File: config.mk
export PLATFORM = ihp-sg13g2
export DESIGN_NAME = stage_execute
export DESIGN_NICKNAME = d
export VERILOG_FILES = /design/src/rtl/stage_execute_pkg.sv /design/src/rtl/stage_execute_alu.sv /design/src/rtl/stage_execute.sv
export SDC_FILE = /design/constraint.sdc
export NUM_CORES = 1
export LEC_CHECK = 0
export BUFFER_PORTS_ARGS = -buffer_cell sg13g2_buf_4
export CORE_MARGIN = 20
export CORE_UTILIZATION = 59
export DETAILED_ROUTE_END_ITERATION = 6
export MAX_ROUTING_LAYER = Metal4
export PLACE_DENSITY_LB_ADDON = 0.12
export SKIP_LAST_GASP = 1
export SLEW_MARGIN = 15
export SYNTH_ARGS = -nofsm -noshare
export SYNTH_HDL_FRONTEND = slang
export SYNTH_SLANG_ARGS = --single-unit
File: constraint.sdc
create_clock -name clk -period 3.5 [get_ports clk]
set_input_delay 0.175 -clock clk [delete_from_list [all_inputs] [get_ports clk]]
set_output_delay 0.175 -clock clk [all_outputs]
set_load 0.02 [all_outputs]
File: src/rtl/stage_execute_pkg.sv
// Shared opcodes, FSM state type and constants for the execute stage.
package stage_execute_pkg;

    // ALU operation select (cmp = 0)
    localparam logic [3:0] ALU_ADD   = 4'd0;
    localparam logic [3:0] ALU_SUB   = 4'd1;
    localparam logic [3:0] ALU_AND   = 4'd2;
    localparam logic [3:0] ALU_OR    = 4'd3;
    localparam logic [3:0] ALU_XOR   = 4'd4;
    localparam logic [3:0] ALU_SHL   = 4'd5;
    localparam logic [3:0] ALU_SHR   = 4'd6;
    localparam logic [3:0] ALU_SRA   = 4'd7;
    localparam logic [3:0] ALU_PASSB = 4'd8;
    localparam logic [3:0] ALU_PASSA = 4'd9;

    // Compare select (cmp = 1)
    localparam logic [3:0] CMP_EQ  = 4'd0;
    localparam logic [3:0] CMP_NE  = 4'd1;
    localparam logic [3:0] CMP_LT  = 4'd2;
    localparam logic [3:0] CMP_LTU = 4'd3;
    localparam logic [3:0] CMP_GE  = 4'd4;
    localparam logic [3:0] CMP_GEU = 4'd5;

    // Shift amount is always taken from the low five bits of operand B
    localparam int unsigned SHAMT_W = 5;

    // Register 0 doubles as the bubble / no-write destination
    localparam int unsigned REG_NULL = 0;

    typedef enum logic {
        StIdle,
        StBusy
    } state_e;

endpackage

File: src/rtl/stage_execute_alu.sv
// Purely combinational ALU / comparator for the execute stage.
module stage_execute_alu
    import stage_execute_pkg::*;
#(
    parameter int unsigned XLEN = 32
) (
    input  logic [3:0]      aluop_i,
    input  logic            cmp_i,
    input  logic [XLEN-1:0] a_i,
    input  logic [XLEN-1:0] b_i,
    output logic [XLEN-1:0] result_o
);

    logic [SHAMT_W-1:0] shamt;
    logic               flag;

    assign shamt = b_i[SHAMT_W-1:0];

    // Select the arithmetic result or the zero-extended compare flag
    always_comb begin
        result_o = '0;
        flag     = 1'b0;
        if (cmp_i) begin
            case (aluop_i)
                CMP_EQ:  flag = (a_i == b_i);
                CMP_NE:  flag = (a_i != b_i);
                CMP_LT:  flag = ($signed(a_i) < $signed(b_i));
                CMP_LTU: flag = (a_i < b_i);
                CMP_GE:  flag = ($signed(a_i) >= $signed(b_i));
                CMP_GEU: flag = (a_i >= b_i);
                default: flag = 1'b0;
            endcase
            result_o = {{(XLEN-1){1'b0}}, flag};
        end else begin
            case (aluop_i)
                ALU_ADD:   result_o = a_i + b_i;
                ALU_SUB:   result_o = a_i - b_i;
                ALU_AND:   result_o = a_i & b_i;
                ALU_OR:    result_o = a_i | b_i;
                ALU_XOR:   result_o = a_i ^ b_i;
                ALU_SHL:   result_o = a_i << shamt;
                ALU_SHR:   result_o = a_i >> shamt;
                ALU_SRA:   result_o = $signed(a_i) >>> shamt;
                ALU_PASSB: result_o = b_i;
                ALU_PASSA: result_o = a_i;
                default:   result_o = '0;
            endcase
        end
    end

endmodule

File: src/rtl/stage_execute.sv
// Execute stage: ALU/compare, load/store bus FSM, forwarding, writeback and jump redirect.
module stage_execute
    import stage_execute_pkg::*;
#(
    parameter int unsigned XLEN  = 32,
    parameter int unsigned RBITS = 4
) (
    input  logic             clk,
    input  logic             rst,
    input  logic [XLEN-1:0]  pc_i,
    input  logic [XLEN-1:0]  reg_a_i,
    input  logic [XLEN-1:0]  reg_b_i,
    input  logic [XLEN-1:0]  reg_m_i,
    input  logic [RBITS-1:0] dest_i,
    input  logic [3:0]       aluop_i,
    input  logic             cmp_i,
    input  logic             mem_i,
    input  logic             mem_write_i,
    input  logic             jump_i,
    output logic             stall_o,
    output logic             forward_valid_o,
    output logic [RBITS-1:0] forward_addr_o,
    output logic [XLEN-1:0]  forward_data_o,
    output logic [RBITS-1:0] write_addr_o,
    output logic [XLEN-1:0]  write_data_o,
    output logic             redirect_o,
    output logic [XLEN-1:0]  redirect_pc_o,
    output logic             bus_req_o,
    output logic             bus_we_o,
    output logic [XLEN-1:0]  bus_addr_o,
    output logic [XLEN-1:0]  bus_wdata_o,
    input  logic             bus_ready_i,
    input  logic [XLEN-1:0]  bus_rdata_i
);

    localparam logic [RBITS-1:0] RegNull = RBITS'(REG_NULL);

    state_e           state_q, state_d;
    logic [RBITS-1:0] write_addr_q, write_addr_d;
    logic [XLEN-1:0]  write_data_q, write_data_d;
    logic             redirect_q, redirect_d;
    logic [XLEN-1:0]  redirect_pc_q, redirect_pc_d;
    logic             bus_req_q, bus_req_d;
    logic             bus_we_q, bus_we_d;
    logic [XLEN-1:0]  bus_addr_q, bus_addr_d;
    logic [XLEN-1:0]  bus_wdata_q, bus_wdata_d;

    logic [XLEN-1:0]  alu_result;
    logic [XLEN-1:0]  mem_addr;
    logic             has_dest;
    logic             start_mem;

    // The jump target comes from the ALU result, so pc is informational only
    logic unused_pc;
    assign unused_pc = ^pc_i;

    stage_execute_alu #(
        .XLEN (XLEN)
    ) u_alu (
        .aluop_i  (aluop_i),
        .cmp_i    (cmp_i),
        .a_i      (reg_a_i),
        .b_i      (reg_b_i),
        .result_o (alu_result)
    );

    assign mem_addr  = reg_a_i + reg_b_i;
    assign has_dest  = (dest_i != RegNull);
    // A load into r0 is a bubble; stores always go to the bus
    assign start_mem = mem_i && (has_dest || mem_write_i);

    // Next-state, registered-output updates and combinational stall/forward
    always_comb begin
        state_d         = state_q;
        write_addr_d    = RegNull;
        write_data_d    = write_data_q;
        redirect_d      = 1'b0;
        redirect_pc_d   = redirect_pc_q;
        bus_req_d       = bus_req_q;
        bus_we_d        = bus_we_q;
        bus_addr_d      = bus_addr_q;
        bus_wdata_d     = bus_wdata_q;
        stall_o         = 1'b0;
        forward_valid_o = 1'b1;
        forward_addr_o  = dest_i;
        forward_data_o  = alu_result;

        case (state_q)
            StIdle: begin
                if (start_mem) begin
                    stall_o         = 1'b1;
                    // Stores produce nothing to forward; loads are not final yet
                    forward_valid_o = mem_write_i;
                    forward_addr_o  = mem_write_i ? RegNull : dest_i;
                    bus_req_d       = 1'b1;
                    bus_we_d        = mem_write_i;
                    bus_addr_d      = mem_addr;
                    bus_wdata_d     = reg_m_i;
                    state_d         = StBusy;
                end else if (!mem_i) begin
                    if (has_dest) begin
                        write_addr_d = dest_i;
                        write_data_d = alu_result;
                    end
                    if (jump_i) begin
                        redirect_d    = 1'b1;
                        redirect_pc_d = alu_result;
                    end
                end
            end
            StBusy: begin
                stall_o = ~bus_ready_i;
                if (bus_we_q) begin
                    forward_addr_o  = RegNull;
                end else begin
                    forward_valid_o = bus_ready_i;
                    forward_data_o  = bus_rdata_i;
                end
                if (bus_ready_i) begin
                    bus_req_d = 1'b0;
                    state_d   = StIdle;
                    if (!bus_we_q) begin
                        write_addr_d = dest_i;
                        write_data_d = bus_rdata_i;
                    end
                end
            end
            default: state_d = StIdle;
        endcase
    end

    // State and output registers; reset abandons any bus transaction in flight
    always_ff @(posedge clk or posedge rst) begin
        if (rst) begin
            state_q       <= StIdle;
            write_addr_q  <= RegNull;
            write_data_q  <= '0;
            redirect_q    <= 1'b0;
            redirect_pc_q <= '0;
            bus_req_q     <= 1'b0;
            bus_we_q      <= 1'b0;
            bus_addr_q    <= '0;
            bus_wdata_q   <= '0;
        end else begin
            state_q       <= state_d;
            write_addr_q  <= write_addr_d;
            write_data_q  <= write_data_d;
            redirect_q    <= redirect_d;
            redirect_pc_q <= redirect_pc_d;
            bus_req_q     <= bus_req_d;
            bus_we_q      <= bus_we_d;
            bus_addr_q    <= bus_addr_d;
            bus_wdata_q   <= bus_wdata_d;
        end
    end

    assign write_addr_o  = write_addr_q;
    assign write_data_o  = write_data_q;
    assign redirect_o    = redirect_q;
    assign redirect_pc_o = redirect_pc_q;
    assign bus_req_o     = bus_req_q;
    assign bus_we_o      = bus_we_q;
    assign bus_addr_o    = bus_addr_q;
    assign bus_wdata_o   = bus_wdata_q;

endmodule

==> results.sh, run 1 <==
export IMPL_fin_crit_sh_pct=93.8
export IMPL_core_area_mm2=0.0457
export IMPL_cts_setup_buffers=0
export IMPL_ant_nets=0
export IMPL_via_count=19004
export IMPL_root_buffer="buf_8"
export IMPL_peakVddDrop_v=0.00656
export IMPL_hold_end="write_data_o[27]"
export IMPL_synth_nets=2293
export IMPL_netlist_top_cells_area="dfrbpq_1, mux2_1, o21ai_1, a21oi_1, nand2_1"
export IMPL_clk_pin_slew_ps=30
export IMPL_cts_buffer_depth=3
export IMPL_grt_pass1_wl_mm=137
export IMPL_ys_seq_area_share_pct=24.2
export IMPL_setup_tns_final_ps=0
export IMPL_leakagePower_uw=1.01
export IMPL_clock_latency_ps=380
export IMPL_cp_start_kind="input port"
export IMPL_syn_area_mm2=0.0276
export IMPL_ff2ff_path_depth=9
export IMPL_gr_total_overflow=0
export IMPL_well_tap_count=0
export IMPL_cts_sink_count=136
export IMPL_synth_largest_area_cell="dfrbpq_1"
export IMPL_gp_congestion=0.735
export IMPL_cts_tree="done"
export IMPL_rows=56
export IMPL_fin_cells=2541
export IMPL_start_util_pct=60.3
export IMPL_diodes=0
export IMPL_worst_slew_pin_transition_ps=683
export IMPL_wl_mm=96.6
export IMPL_hpwl_mm=72.0
export IMPL_violations="max-fanout violations"
export IMPL_period_minus_slack_ps=3280
export IMPL_first_pass_iters=5
export IMPL_place_ws_ps=348
export IMPL_rsz0062_at_grt="no"
export IMPL_syn_mean_instance_area_um2=13.0
export IMPL_metal4_length_mm=11.0
export IMPL_holdWs_ps=35.3
export IMPL_drcViolationCount=0
export IMPL_r2r_end="write_data_o[31]"
export IMPL_slew_limit_headroom_pct=72.8
export IMPL_grt_pass1_vias=17576
export IMPL_cp_max_fo=8
export IMPL_crit_path_end_kind="output port"
export IMPL_final_setup_viol_count=0
export IMPL_dieArea_mm2=0.0656
export IMPL_ios=348
export IMPL_ys_warn_count=1
export IMPL_wl_metal2_mm=41.1
export IMPL_outcome="finished with violations"
export IMPL_wl_per_cell_um=38.0
export IMPL_r2r_slack_ps=1450
export IMPL_dp_cells=2440
export IMPL_cts_buffers=49
export IMPL_hp_start="bus_rdata_i[27]"
export IMPL_grt_usage_pct=25.5
export IMPL_hold_path_depth=3
export IMPL_slew_violations=0
export IMPL_yosys_register_bits=136
export IMPL_p_total_uw=7430
export IMPL_ctsHoldBuffers=40
export IMPL_htree_levels=5
export IMPL_dieHeight_um=256
export IMPL_antenna_found_initial=0
export IMPL_route_metal3_wl_mm=44.5
export IMPL_hold_class="in2reg"
export IMPL_drt_iter0_drc=2318
export IMPL_hold_violations=0
export IMPL_yosys_cell_types_count=36
export IMPL_drt_vias_per_instance=7.48
export IMPL_final_layout_size_suffix_gt1_share_pct=14.8
export IMPL_grt_max_degree=17
export IMPL_syn_inst=2118
export IMPL_power_density_mw_per_mm2=218
export IMPL_finClkSkew_ps=18.4
export IMPL_worst_ep_required_time_ps=3320
export IMPL_drv_fanout=1
export IMPL_layout_setup_ws_ps=217
export IMPL_cts_resized_gates=0
export IMPL_path_class="in2out"
export IMPL_max_freq_mhz=305
export IMPL_synth_top_area_share_pct=24.2
export IMPL_maxCapViolations=0
export IMPL_numPortBuffers=315
export IMPL_crit_arrival_ps=3110
export IMPL_fin_nets=2710
export IMPL_syn_to_final_growth_pct=23.7
export IMPL_die_w_um=256
export IMPL_r2r_start="state_q"
## per-layer routing
metal / vias up / share of wire, % / GRT usage [%]
Metal5: - / 0 / -
Metal2: 9014 / 43 / 43.7
Metal4: 0 / 11 / 1.86
Metal3: 1610 / 46 / 29.7
Metal1: 8380 / - / -
## state kept, by name (all words and copies together), names as in the netlist
| name | cells |
|---|---|
| write_data_o | 32 |
| bus_wdata_o | 32 |
| bus_addr_o | 32 |
| state_q | 1 |
| bus_we_o | 1 |
| redirect_o | 1 |
| bus_req_o | 1 |
| redirect_pc_o | 32 |
| write_addr_o | 4 |
## synth_stat cells
library cell / number
a21o_1: 54
a21oi_1: 188
a21oi_2: 3
a221oi_1: 69
a22oi_1: 49
and2_1: 51
and3_1: 6
and4_1: 4
buf_1: 194
buf_2: 36
buf_4: 19
buf_8: 10
dfrbpq_1: 136
inv_1: 71
inv_2: 1
mux2_1: 209
mux4_1: 27
nand2_1: 231
nand2b_1: 46
nand2b_2: 1
nand3_1: 39
nand3b_1: 5
nand4_1: 13
nor2_1: 170
nor2b_1: 42
nor2b_2: 2
nor3_1: 57
nor3_2: 2
nor4_1: 17
nor4_2: 2
o21ai_1: 250
or2_1: 20
or3_1: 7
or4_1: 3
xnor2_1: 38
xor2_1: 46
## cell families after synthesis
family	synth area share, %
AOI/OAI and AO/OA	22.6
DFF	24.2
xor gates and xnor gates	4.42
muxes	17.5
buffers and inverters	9.57
and+or+nand+nor	21.7
## area by class of cell
| cell class | count | area (um2) |
|---|---|---|
| clock buffers | 49 | 1500 |
| clock inverters | 8 | 43.5 |
| fillers | 2036 | 11600 |
| inverters | 72 | 394 |
| multi-input cells | 1651 | 18300 |
| flip-flops and latches | 136 | 6660 |
| repair buffers | 625 | 7220 |
## power by group
| part | switching [uW] | internal (uW) |
|---|---|---|
| registers | 189 | 2620 |
| clock network | 661 | 1360 |
| logic | 1470 | 1140 |
| total | 2320 | 5120 |
## worst max-delay path: stages
cell	delay [ps]
buf_4	80
buf_1	160
buf_1	250
buf_1	200
buf_1	200
buf_1	260
mux2_1	200
o21ai_1	90
mux2_1	150
mux2_1	120
a21oi_1	100
nor2_1	70
nor4_1	270
nand4_1	330
and2_1	200
mux2_1	150
buf_4	100
## per-stage QoR
| stage | cell area (um2) | utilization, % |
|---|---|---|
| 3_5_place_dp | 31800 | 69.6 |
| 5_1_grt | 34100 | 74.6 |
| 3_3_place_gp | 31800 | 69.6 |
| 2_1_floorplan | 27600 | - |
| 6_report | 34100 | 74.6 |
| 4_1_cts | 34000 | 74.4 |
## placed cells by master, fill, tap and decap left out, drive strengths merged
| master | count |
|---|---|
| dlygate4sd3 | 44 |
| a22oi | 49 |
| xor2 | 46 |
| nor4 | 19 |
| mux4 | 27 |
| and4 | 4 |
| nand4 | 13 |
| inv | 80 |
| nor2b | 44 |
| or2 | 20 |
| nand3b | 5 |
| nor2 | 170 |
| mux2 | 209 |
| or4 | 3 |
| a21oi | 191 |
| a221oi | 69 |
| xnor2 | 38 |
| nand3 | 39 |
| o21ai | 250 |
| or3 | 7 |
| dfrbpq | 136 |
| and3 | 6 |
| a21o | 54 |
| and2 | 51 |
| nand2 | 231 |
| nand2b | 47 |
| buf | 630 |
| nor3 | 59 |
## worst max path at each step
stage / cells past startpoint / start / end
floorplan: 1 / rst / bus_addr_o[0]
global placement: 16 / reg_b_i[0] / forward_data_o[18]
detailed placement: 17 / reg_b_i[0] / forward_data_o[18]
CTS: 17 / reg_b_i[0] / forward_data_o[18]
global route: 17 / reg_b_i[0] / forward_data_o[18]
finish: 17 / reg_b_i[0] / forward_data_o[18]
(Power assumes the default switching activity.)
==> inputs of run 2 (changes only) <==
--- a/config.mk
+++ b/config.mk
@@ -5,9 +5,10 @@
 export SDC_FILE = /design/constraint.sdc
 export NUM_CORES = 1
 export LEC_CHECK = 0
+export ABC_AREA = 1
 export BUFFER_PORTS_ARGS = -buffer_cell sg13g2_buf_4
 export CORE_MARGIN = 20
-export CORE_UTILIZATION = 59
+export CORE_UTILIZATION = 58
 export DETAILED_ROUTE_END_ITERATION = 6
 export MAX_ROUTING_LAYER = Metal4
 export PLACE_DENSITY_LB_ADDON = 0.12
==> run 2 against run 1 <==
Net effect: the flow still finishes with violations (max-fanout violations); total power shrank 3.2%; first-iteration DRC count shrank 17%; worst setup slack gained 47 ps; critical path depth grew 15; final cell count grew 2.7%; synthesized area shrank 6.8%; largest power group unchanged.
==> results.sh, run 2 <==
export IMPL_outcome="finished with violations"
export IMPL_violations="max-fanout violations"
export IMPL_grt_pass1_wl_mm=119
export IMPL_ys_flop_type="dfrbpq_1"
export IMPL_cts_setup_buffers=0
export IMPL_first_pass_iters=5
export IMPL_htree_levels=5
export IMPL_ys_seq_area_share_pct=25.9
export IMPL_fin_cells=2610
export IMPL_rsz0062_at_grt="no"
export IMPL_cp_start_kind="input port"
export IMPL_well_tap_count=0
export IMPL_dieArea_mm2=0.0628
export IMPL_maxCapViolations=0
export IMPL_gr_total_overflow=0
export IMPL_rows=54
export IMPL_cts_buffers=49
export IMPL_power_density_mw_per_mm2=229
export IMPL_diodes=0
export IMPL_holdWs_ps=54.0
export IMPL_drv_fanout=1
export IMPL_syn_mean_instance_area_um2=11.7
export IMPL_wl_mm=81.3
export IMPL_root_buffer="buf_8"
export IMPL_crit_path_end_kind="output port"
export IMPL_final_setup_viol_count=0
export IMPL_yosys_cell_types_count=37
export IMPL_fin_crit_sh_pct=92.4
export IMPL_final_layout_size_suffix_gt1_share_pct=18.5
export IMPL_slew_limit_headroom_pct=78.7
export IMPL_path_class="in2out"
export IMPL_yosys_register_bits=136
export IMPL_design_area_mm2=0.0315
export IMPL_hold_violations=0
export IMPL_syn_to_final_growth_pct=22.4
export IMPL_setup_tns_final_ps=0
export IMPL_clk_pin_slew_ps=30
export IMPL_drt_vias_per_instance=6.70
export IMPL_dp_cells=2515
export IMPL_synth_largest_area_cell="dfrbpq_1"
export IMPL_drt_iter0_drc=1914
export IMPL_hold_class="in2reg"
export IMPL_clock_latency_ps=370
export IMPL_cts_tree="done"
export IMPL_synthTopCellsByCount="nand2_1, a21oi_1, nor2_1"
export IMPL_grt_pass1_vias=16299
export IMPL_numPortBuffers=315
export IMPL_crit_top_cell="nand2_2"
export IMPL_wl_per_cell_um=31.1
export IMPL_ant_nets=0
export IMPL_cp_max_fo=8
export IMPL_gp_congestion=0.773
export IMPL_num_fill_cells=2129
export IMPL_core_area_mm2=0.0429
export IMPL_syn_area_mm2=0.0257
export IMPL_die_w_um=251
export IMPL_via_count=17487
export IMPL_grt_max_degree=17
export IMPL_hpwl_mm=66.0
export IMPL_synth_top_area_share_pct=25.9
export IMPL_peakVddDrop_v=0.00351
export IMPL_worst_ep_required_time_ps=3320
export IMPL_start_util_pct=59.9
export IMPL_drcViolationCount=0
export IMPL_netlist_top_cells_area="dfrbpq_1, a21oi_1, nand2_1, nor2_1, o21ai_1"
export IMPL_final_cell_mix="nand2_1, buf_4, a21oi_1"
export IMPL_grt_usage_pct=22.8
export IMPL_worst_slew_pin_transition_ps=533
export IMPL_crit_arrival_ps=3060
export IMPL_synth_most_common_cell="nand2_1"
export IMPL_p_total_uw=7190
export IMPL_finClkSkew_ps=13.0
export IMPL_slowest_delay_ps=160
export IMPL_dpl_cell_area_mm2=0.0293
export IMPL_ys_warn_count=1
export IMPL_cp_slowest_cell="nand3_1"
export IMPL_ios=348
export IMPL_antenna_found_initial=0
export IMPL_layout_commonest_cell="nand2_1"
export IMPL_leakagePower_uw=0.948
export IMPL_slew_violations=0
export IMPL_cts_sink_count=136
export IMPL_dieHeight_um=251
export IMPL_max_freq_mhz=309
export IMPL_fin_nets=2779
export IMPL_synth_nets=2373
export IMPL_period_minus_slack_ps=3240
export IMPL_syn_inst=2198
export IMPL_cts_buffer_depth=3
## run 2: cell count changes after synthesis, moves of 67 or more
cell | before | now
inv_1 | 71 | 201
a21oi_1 | 188 | 296
nor2_1 | 170 | 270
buf_1 | 194 | 127
nand2_1 | 231 | 343
nand2_2 | 0 | 68
mux2_1 | 209 | 75
## run 2: critical path, delay by kind of cell
| family | cells | cell delay [ps] |
|---|---|---|
| simple gates | 28 | 2410 |
| compound gates | 2 | 260 |
| buf+inv | 2 | 220 |
## run 2: metrics by stage
| stage | worst slack [ps] | utilization (%) |
|---|---|---|
| final | 264 | 73.3 |
| after global routing | 1.72 | 73.3 |
| after CTS | 326 | 72.9 |
| after detailed placement | 358 | 68.3 |
| after global placement | 445 | 68.3 |
| after floorplan | 795 | - |
## run 2: worst paths after layout
path / from / to / slack (ps) / cells after the start
max: reg_b_i[1] / forward_data_o[0] / 260 / 32
min: bus_rdata_i[27] / write_data_o[27] / 50 / 3
max reg2reg: state_q / write_data_o[6] / 1480 / 10
min reg2reg: write_data_o[25] / write_data_o[25] / 300 / 2
max in group asynchronous: rst / bus_addr_o[21] / 2330 / 6
min in group asynchronous: rst / bus_wdata_o[3] / 350 / 3
## run 2: metal layers
layer,vias up,track usage [%],routed length (um),share of wire (%)
Metal1,8163,-,-,-
Metal2,8190,41.7,38500,47
Metal3,1134,24.7,34900,43
Metal4,0,1.43,7900,9.7
Metal5,-,-,0,0
## run 2: kinds of logic (layout without fill, tap and decap cells)
kind of cell              count (synthesis)  in the layout  synth area share [%]
and+or+nand+nor                         943            943                  30.1
muxes                                    75             75                  5.29
buffers and inverters                   414            826                  14.4
AOI/OAI and AO/OA                       596            596                  22.4
DFF                                     136            136                  25.9
xor gates and xnor gates                 34             34                  1.92
## run 2: layout make-up
cell class	instances	area, um2	area share [%]
clock buffers	49	1500	4.78
flip-flops and latches	136	6660	21.2
multi-input cells	1648	15400	48.8
clock inverters	8	43.5	0.138
repair buffers	535	6510	20.7
inverters	234	1390	4.43
## run 2: power by group
| group | internal, uW | switching [uW] | total, uW |
|---|---|---|---|
| Sequential | 2650 | 180 | 2830 |
| Clock | 1360 | 624 | 1990 |
| Combinational | 1030 | 1350 | 2380 |
## run 2: what timing repair did
| action | 4_1_cts | 5_1_grt |
|---|---|---|
| endpoints found under the setup margin | 0 | 3 |
| hold endpoints to repair | 28 | 10 |
| hold buffers | 28 | 10 |
| resized for setup | 0 | 2 |
==> inputs of run 3 (changes only) <==
--- a/config.mk
+++ b/config.mk
@@ -8,7 +8,7 @@
 export ABC_AREA = 1
 export BUFFER_PORTS_ARGS = -buffer_cell sg13g2_buf_4
 export CORE_MARGIN = 20
-export CORE_UTILIZATION = 58
+export CORE_UTILIZATION = 60
 export DETAILED_ROUTE_END_ITERATION = 6
 export MAX_ROUTING_LAYER = Metal4
 export PLACE_DENSITY_LB_ADDON = 0.12
==> constraint.sdc (replaced) <==
create_clock -name clk -period 3.76 [get_ports clk]
set_input_delay 0.188 -clock clk [delete_from_list [all_inputs] [get_ports clk]]
set_output_delay 0.188 -clock clk [all_outputs]
set_load 0.02 [all_outputs]
==> run 3 against run 2 <==
Net effect: clock-buffer cell count did not move; the run still ends with max-fanout violations unresolved; register-to-register slack improved by 110 ps; clock power decreased by 7%; worst setup slack better by 230 ps; cell area shrank 0.19%; routed wire length rose by 0.44%; global-route usage up 0.94 points; non-clock buffer count is 6 lower; die area shrank 2.8%; combinational power decreased by 6%; via count up 1.5%; largest cell class unchanged; critical endpoint is now forward_data_o[28]; highest routed layer unchanged; critical path depth grew 1.
==> results.sh, run 3 (synthesis gave the netlist of run 2 again) <==
export IMPL_outcome="finished with violations"
export IMPL_violations="max-fanout violations"
export IMPL_drt_iter0_drc=1882
export IMPL_leakagePower_uw=0.917
export IMPL_numPortBuffers=315
export IMPL_crit_path_end_kind="output port"
export IMPL_hold_class="in2reg"
export IMPL_cts_buffers=49
export IMPL_period_minus_slack_ps=3260
export IMPL_cp_top_family="simple AND/OR/NAND/NOR gates"
export IMPL_slew_limit_headroom_pct=80.0
export IMPL_worst_slew_pin_transition_ps=502
export IMPL_final_layout_size_suffix_gt1_share_pct=18.5
export IMPL_diodes=0
export IMPL_dieHeight_um=247
export IMPL_final_cell_mix="nand2_1, buf_4, a21oi_1"
export IMPL_drv_fanout=1
export IMPL_drcViolationCount=0
export IMPL_cp_start_kind="input port"
export IMPL_design_area_mm2=0.0314
export IMPL_clk_pin_slew_ps=20
export IMPL_grt_pass1_wl_mm=121
export IMPL_hpwl_mm=64.8
export IMPL_ant_nets=0
export IMPL_rows=54
export IMPL_final_setup_viol_count=0
export IMPL_clock_latency_ps=370
export IMPL_r2r_slack_ps=1590
export IMPL_root_buffer="buf_8"
export IMPL_r2r_end="write_data_o[10]"
export IMPL_cts_sink_count=136
export IMPL_power_density_mw_per_mm2=214
export IMPL_grt_max_degree=17
export IMPL_ios=348
export IMPL_rsz0062_at_grt="no"
export IMPL_maxCapViolations=0
export IMPL_antenna_found_initial=0
export IMPL_max_freq_mhz=307
export IMPL_htree_levels=5
export IMPL_slowest_delay_ps=220
export IMPL_dpl_cell_area_mm2=0.0293
export IMPL_ff2ff_path_depth=10
export IMPL_start_util_pct=61.0
export IMPL_drt_vias_per_instance=6.82
export IMPL_dp_cells=2510
export IMPL_peakVddDrop_v=0.00530
export IMPL_finClkSkew_ps=18.2
export IMPL_worst_ep_required_time_ps=3570
export IMPL_wl_per_cell_um=31.4
export IMPL_cp_slowest_cell="buf_1"
export IMPL_crit_top_cell="nand2_2"
export IMPL_slew_violations=0
export IMPL_path_class="in2out"
export IMPL_syn_to_final_growth_pct=22.2
export IMPL_cp_max_fo=8
export IMPL_cts_resized_gates=0
export IMPL_die_w_um=247
export IMPL_grt_usage_pct=23.8
export IMPL_fin_cells=2604
export IMPL_setup_tns_final_ps=0
export IMPL_hold_path_depth=3
export IMPL_hp_start="mem_write_i"
export IMPL_dieArea_mm2=0.0610
export IMPL_crit_arrival_ps=3070
export IMPL_cts_tree="done"
export IMPL_core_area_mm2=0.0421
export IMPL_holdWs_ps=41.8
export IMPL_first_pass_iters=6
export IMPL_grt_pass1_vias=16433
export IMPL_via_count=17758
export IMPL_layout_commonest_cell="nand2_1"
export IMPL_r2r_start="state_q"
export IMPL_fin_crit_sh_pct=86.8
export IMPL_gr_total_overflow=0
export IMPL_path_buf_inv=4
export IMPL_place_ws_ps=554
export IMPL_well_tap_count=0
export IMPL_wl_mm=81.6
export IMPL_fin_nets=2773
export IMPL_gp_congestion=0.787
export IMPL_cp_depth=33
export IMPL_hold_violations=0
export IMPL_cts_buffer_depth=3
export IMPL_hold_end="bus_we_o"
export IMPL_layout_setup_ws_ps=498
[run 3: cell count changes in the layout (fill, tap and decap cells not counted), sizes merged]
cell         before  now
dlygate4sd3      38   37
buf             546  541
[run 3: area by class of cell]
type                            count  area [um2]
Clock buffer                       49        1500
Clock inverter                      8        43.5
Fill cell                        1989       10700
Inverter                          234        1390
Multi-Input combinational cell   1648       15300
Sequential cell                   136        6660
Timing Repair Buffer              529        6460
[run 3: worst max-delay path by stage]
| stage | startpoint | end |
|---|---|---|
| 6_report | reg_b_i[2] | forward_data_o[28] |
| 5_1_grt | reg_b_i[2] | forward_data_o[28] |
| 3_3_place_gp | reg_b_i[2] | forward_data_o[28] |
| 4_1_cts | reg_b_i[2] | forward_data_o[28] |
| 3_5_place_dp | reg_b_i[2] | forward_data_o[28] |
| 2_1_floorplan | rst | bus_addr_o[0] |
[run 3: stage by stage]
step / total power [uW] / utilization [%]
2_1_floorplan: 3820 / -
3_3_place_gp: 4720 / 69.5
3_5_place_dp: 4770 / 69.5
4_1_cts: 6650 / 74.6
5_1_grt: 6960 / 74.6
6_report: 6730 / 74.6
[run 3: worst register-to-register path, stage by stage (launching register included)]
cell	delay, ps
dfrbpq_1	200
buf_1	200
inv_1	180
nor2_1	180
nand2_1	80
a21oi_1	330
buf_1	250
buf_1	230
o21ai_1	130
a21oi_1	150
a21o_1	120
[run 3: where the power goes]
group          switching (uW)  internal, uW
registers                 170          2470
clock network             585          1270
logic                    1280           961
total                    2030          4690
[run 3: what timing repair did]
action,CTS,global route
setup buffers,0,0
hold buffers,37,0
endpoints found under the hold margin,37,0
[run 3: per-layer routing]
metal | up-vias | GRT usage (%) | wire [um]
Metal1 | 8166 | - | -
Metal2 | 8361 | 43.9 | 38400
Metal3 | 1231 | 25.5 | 34700
Metal4 | 0 | 1.40 | 8620
Metal5 | - | - | 0
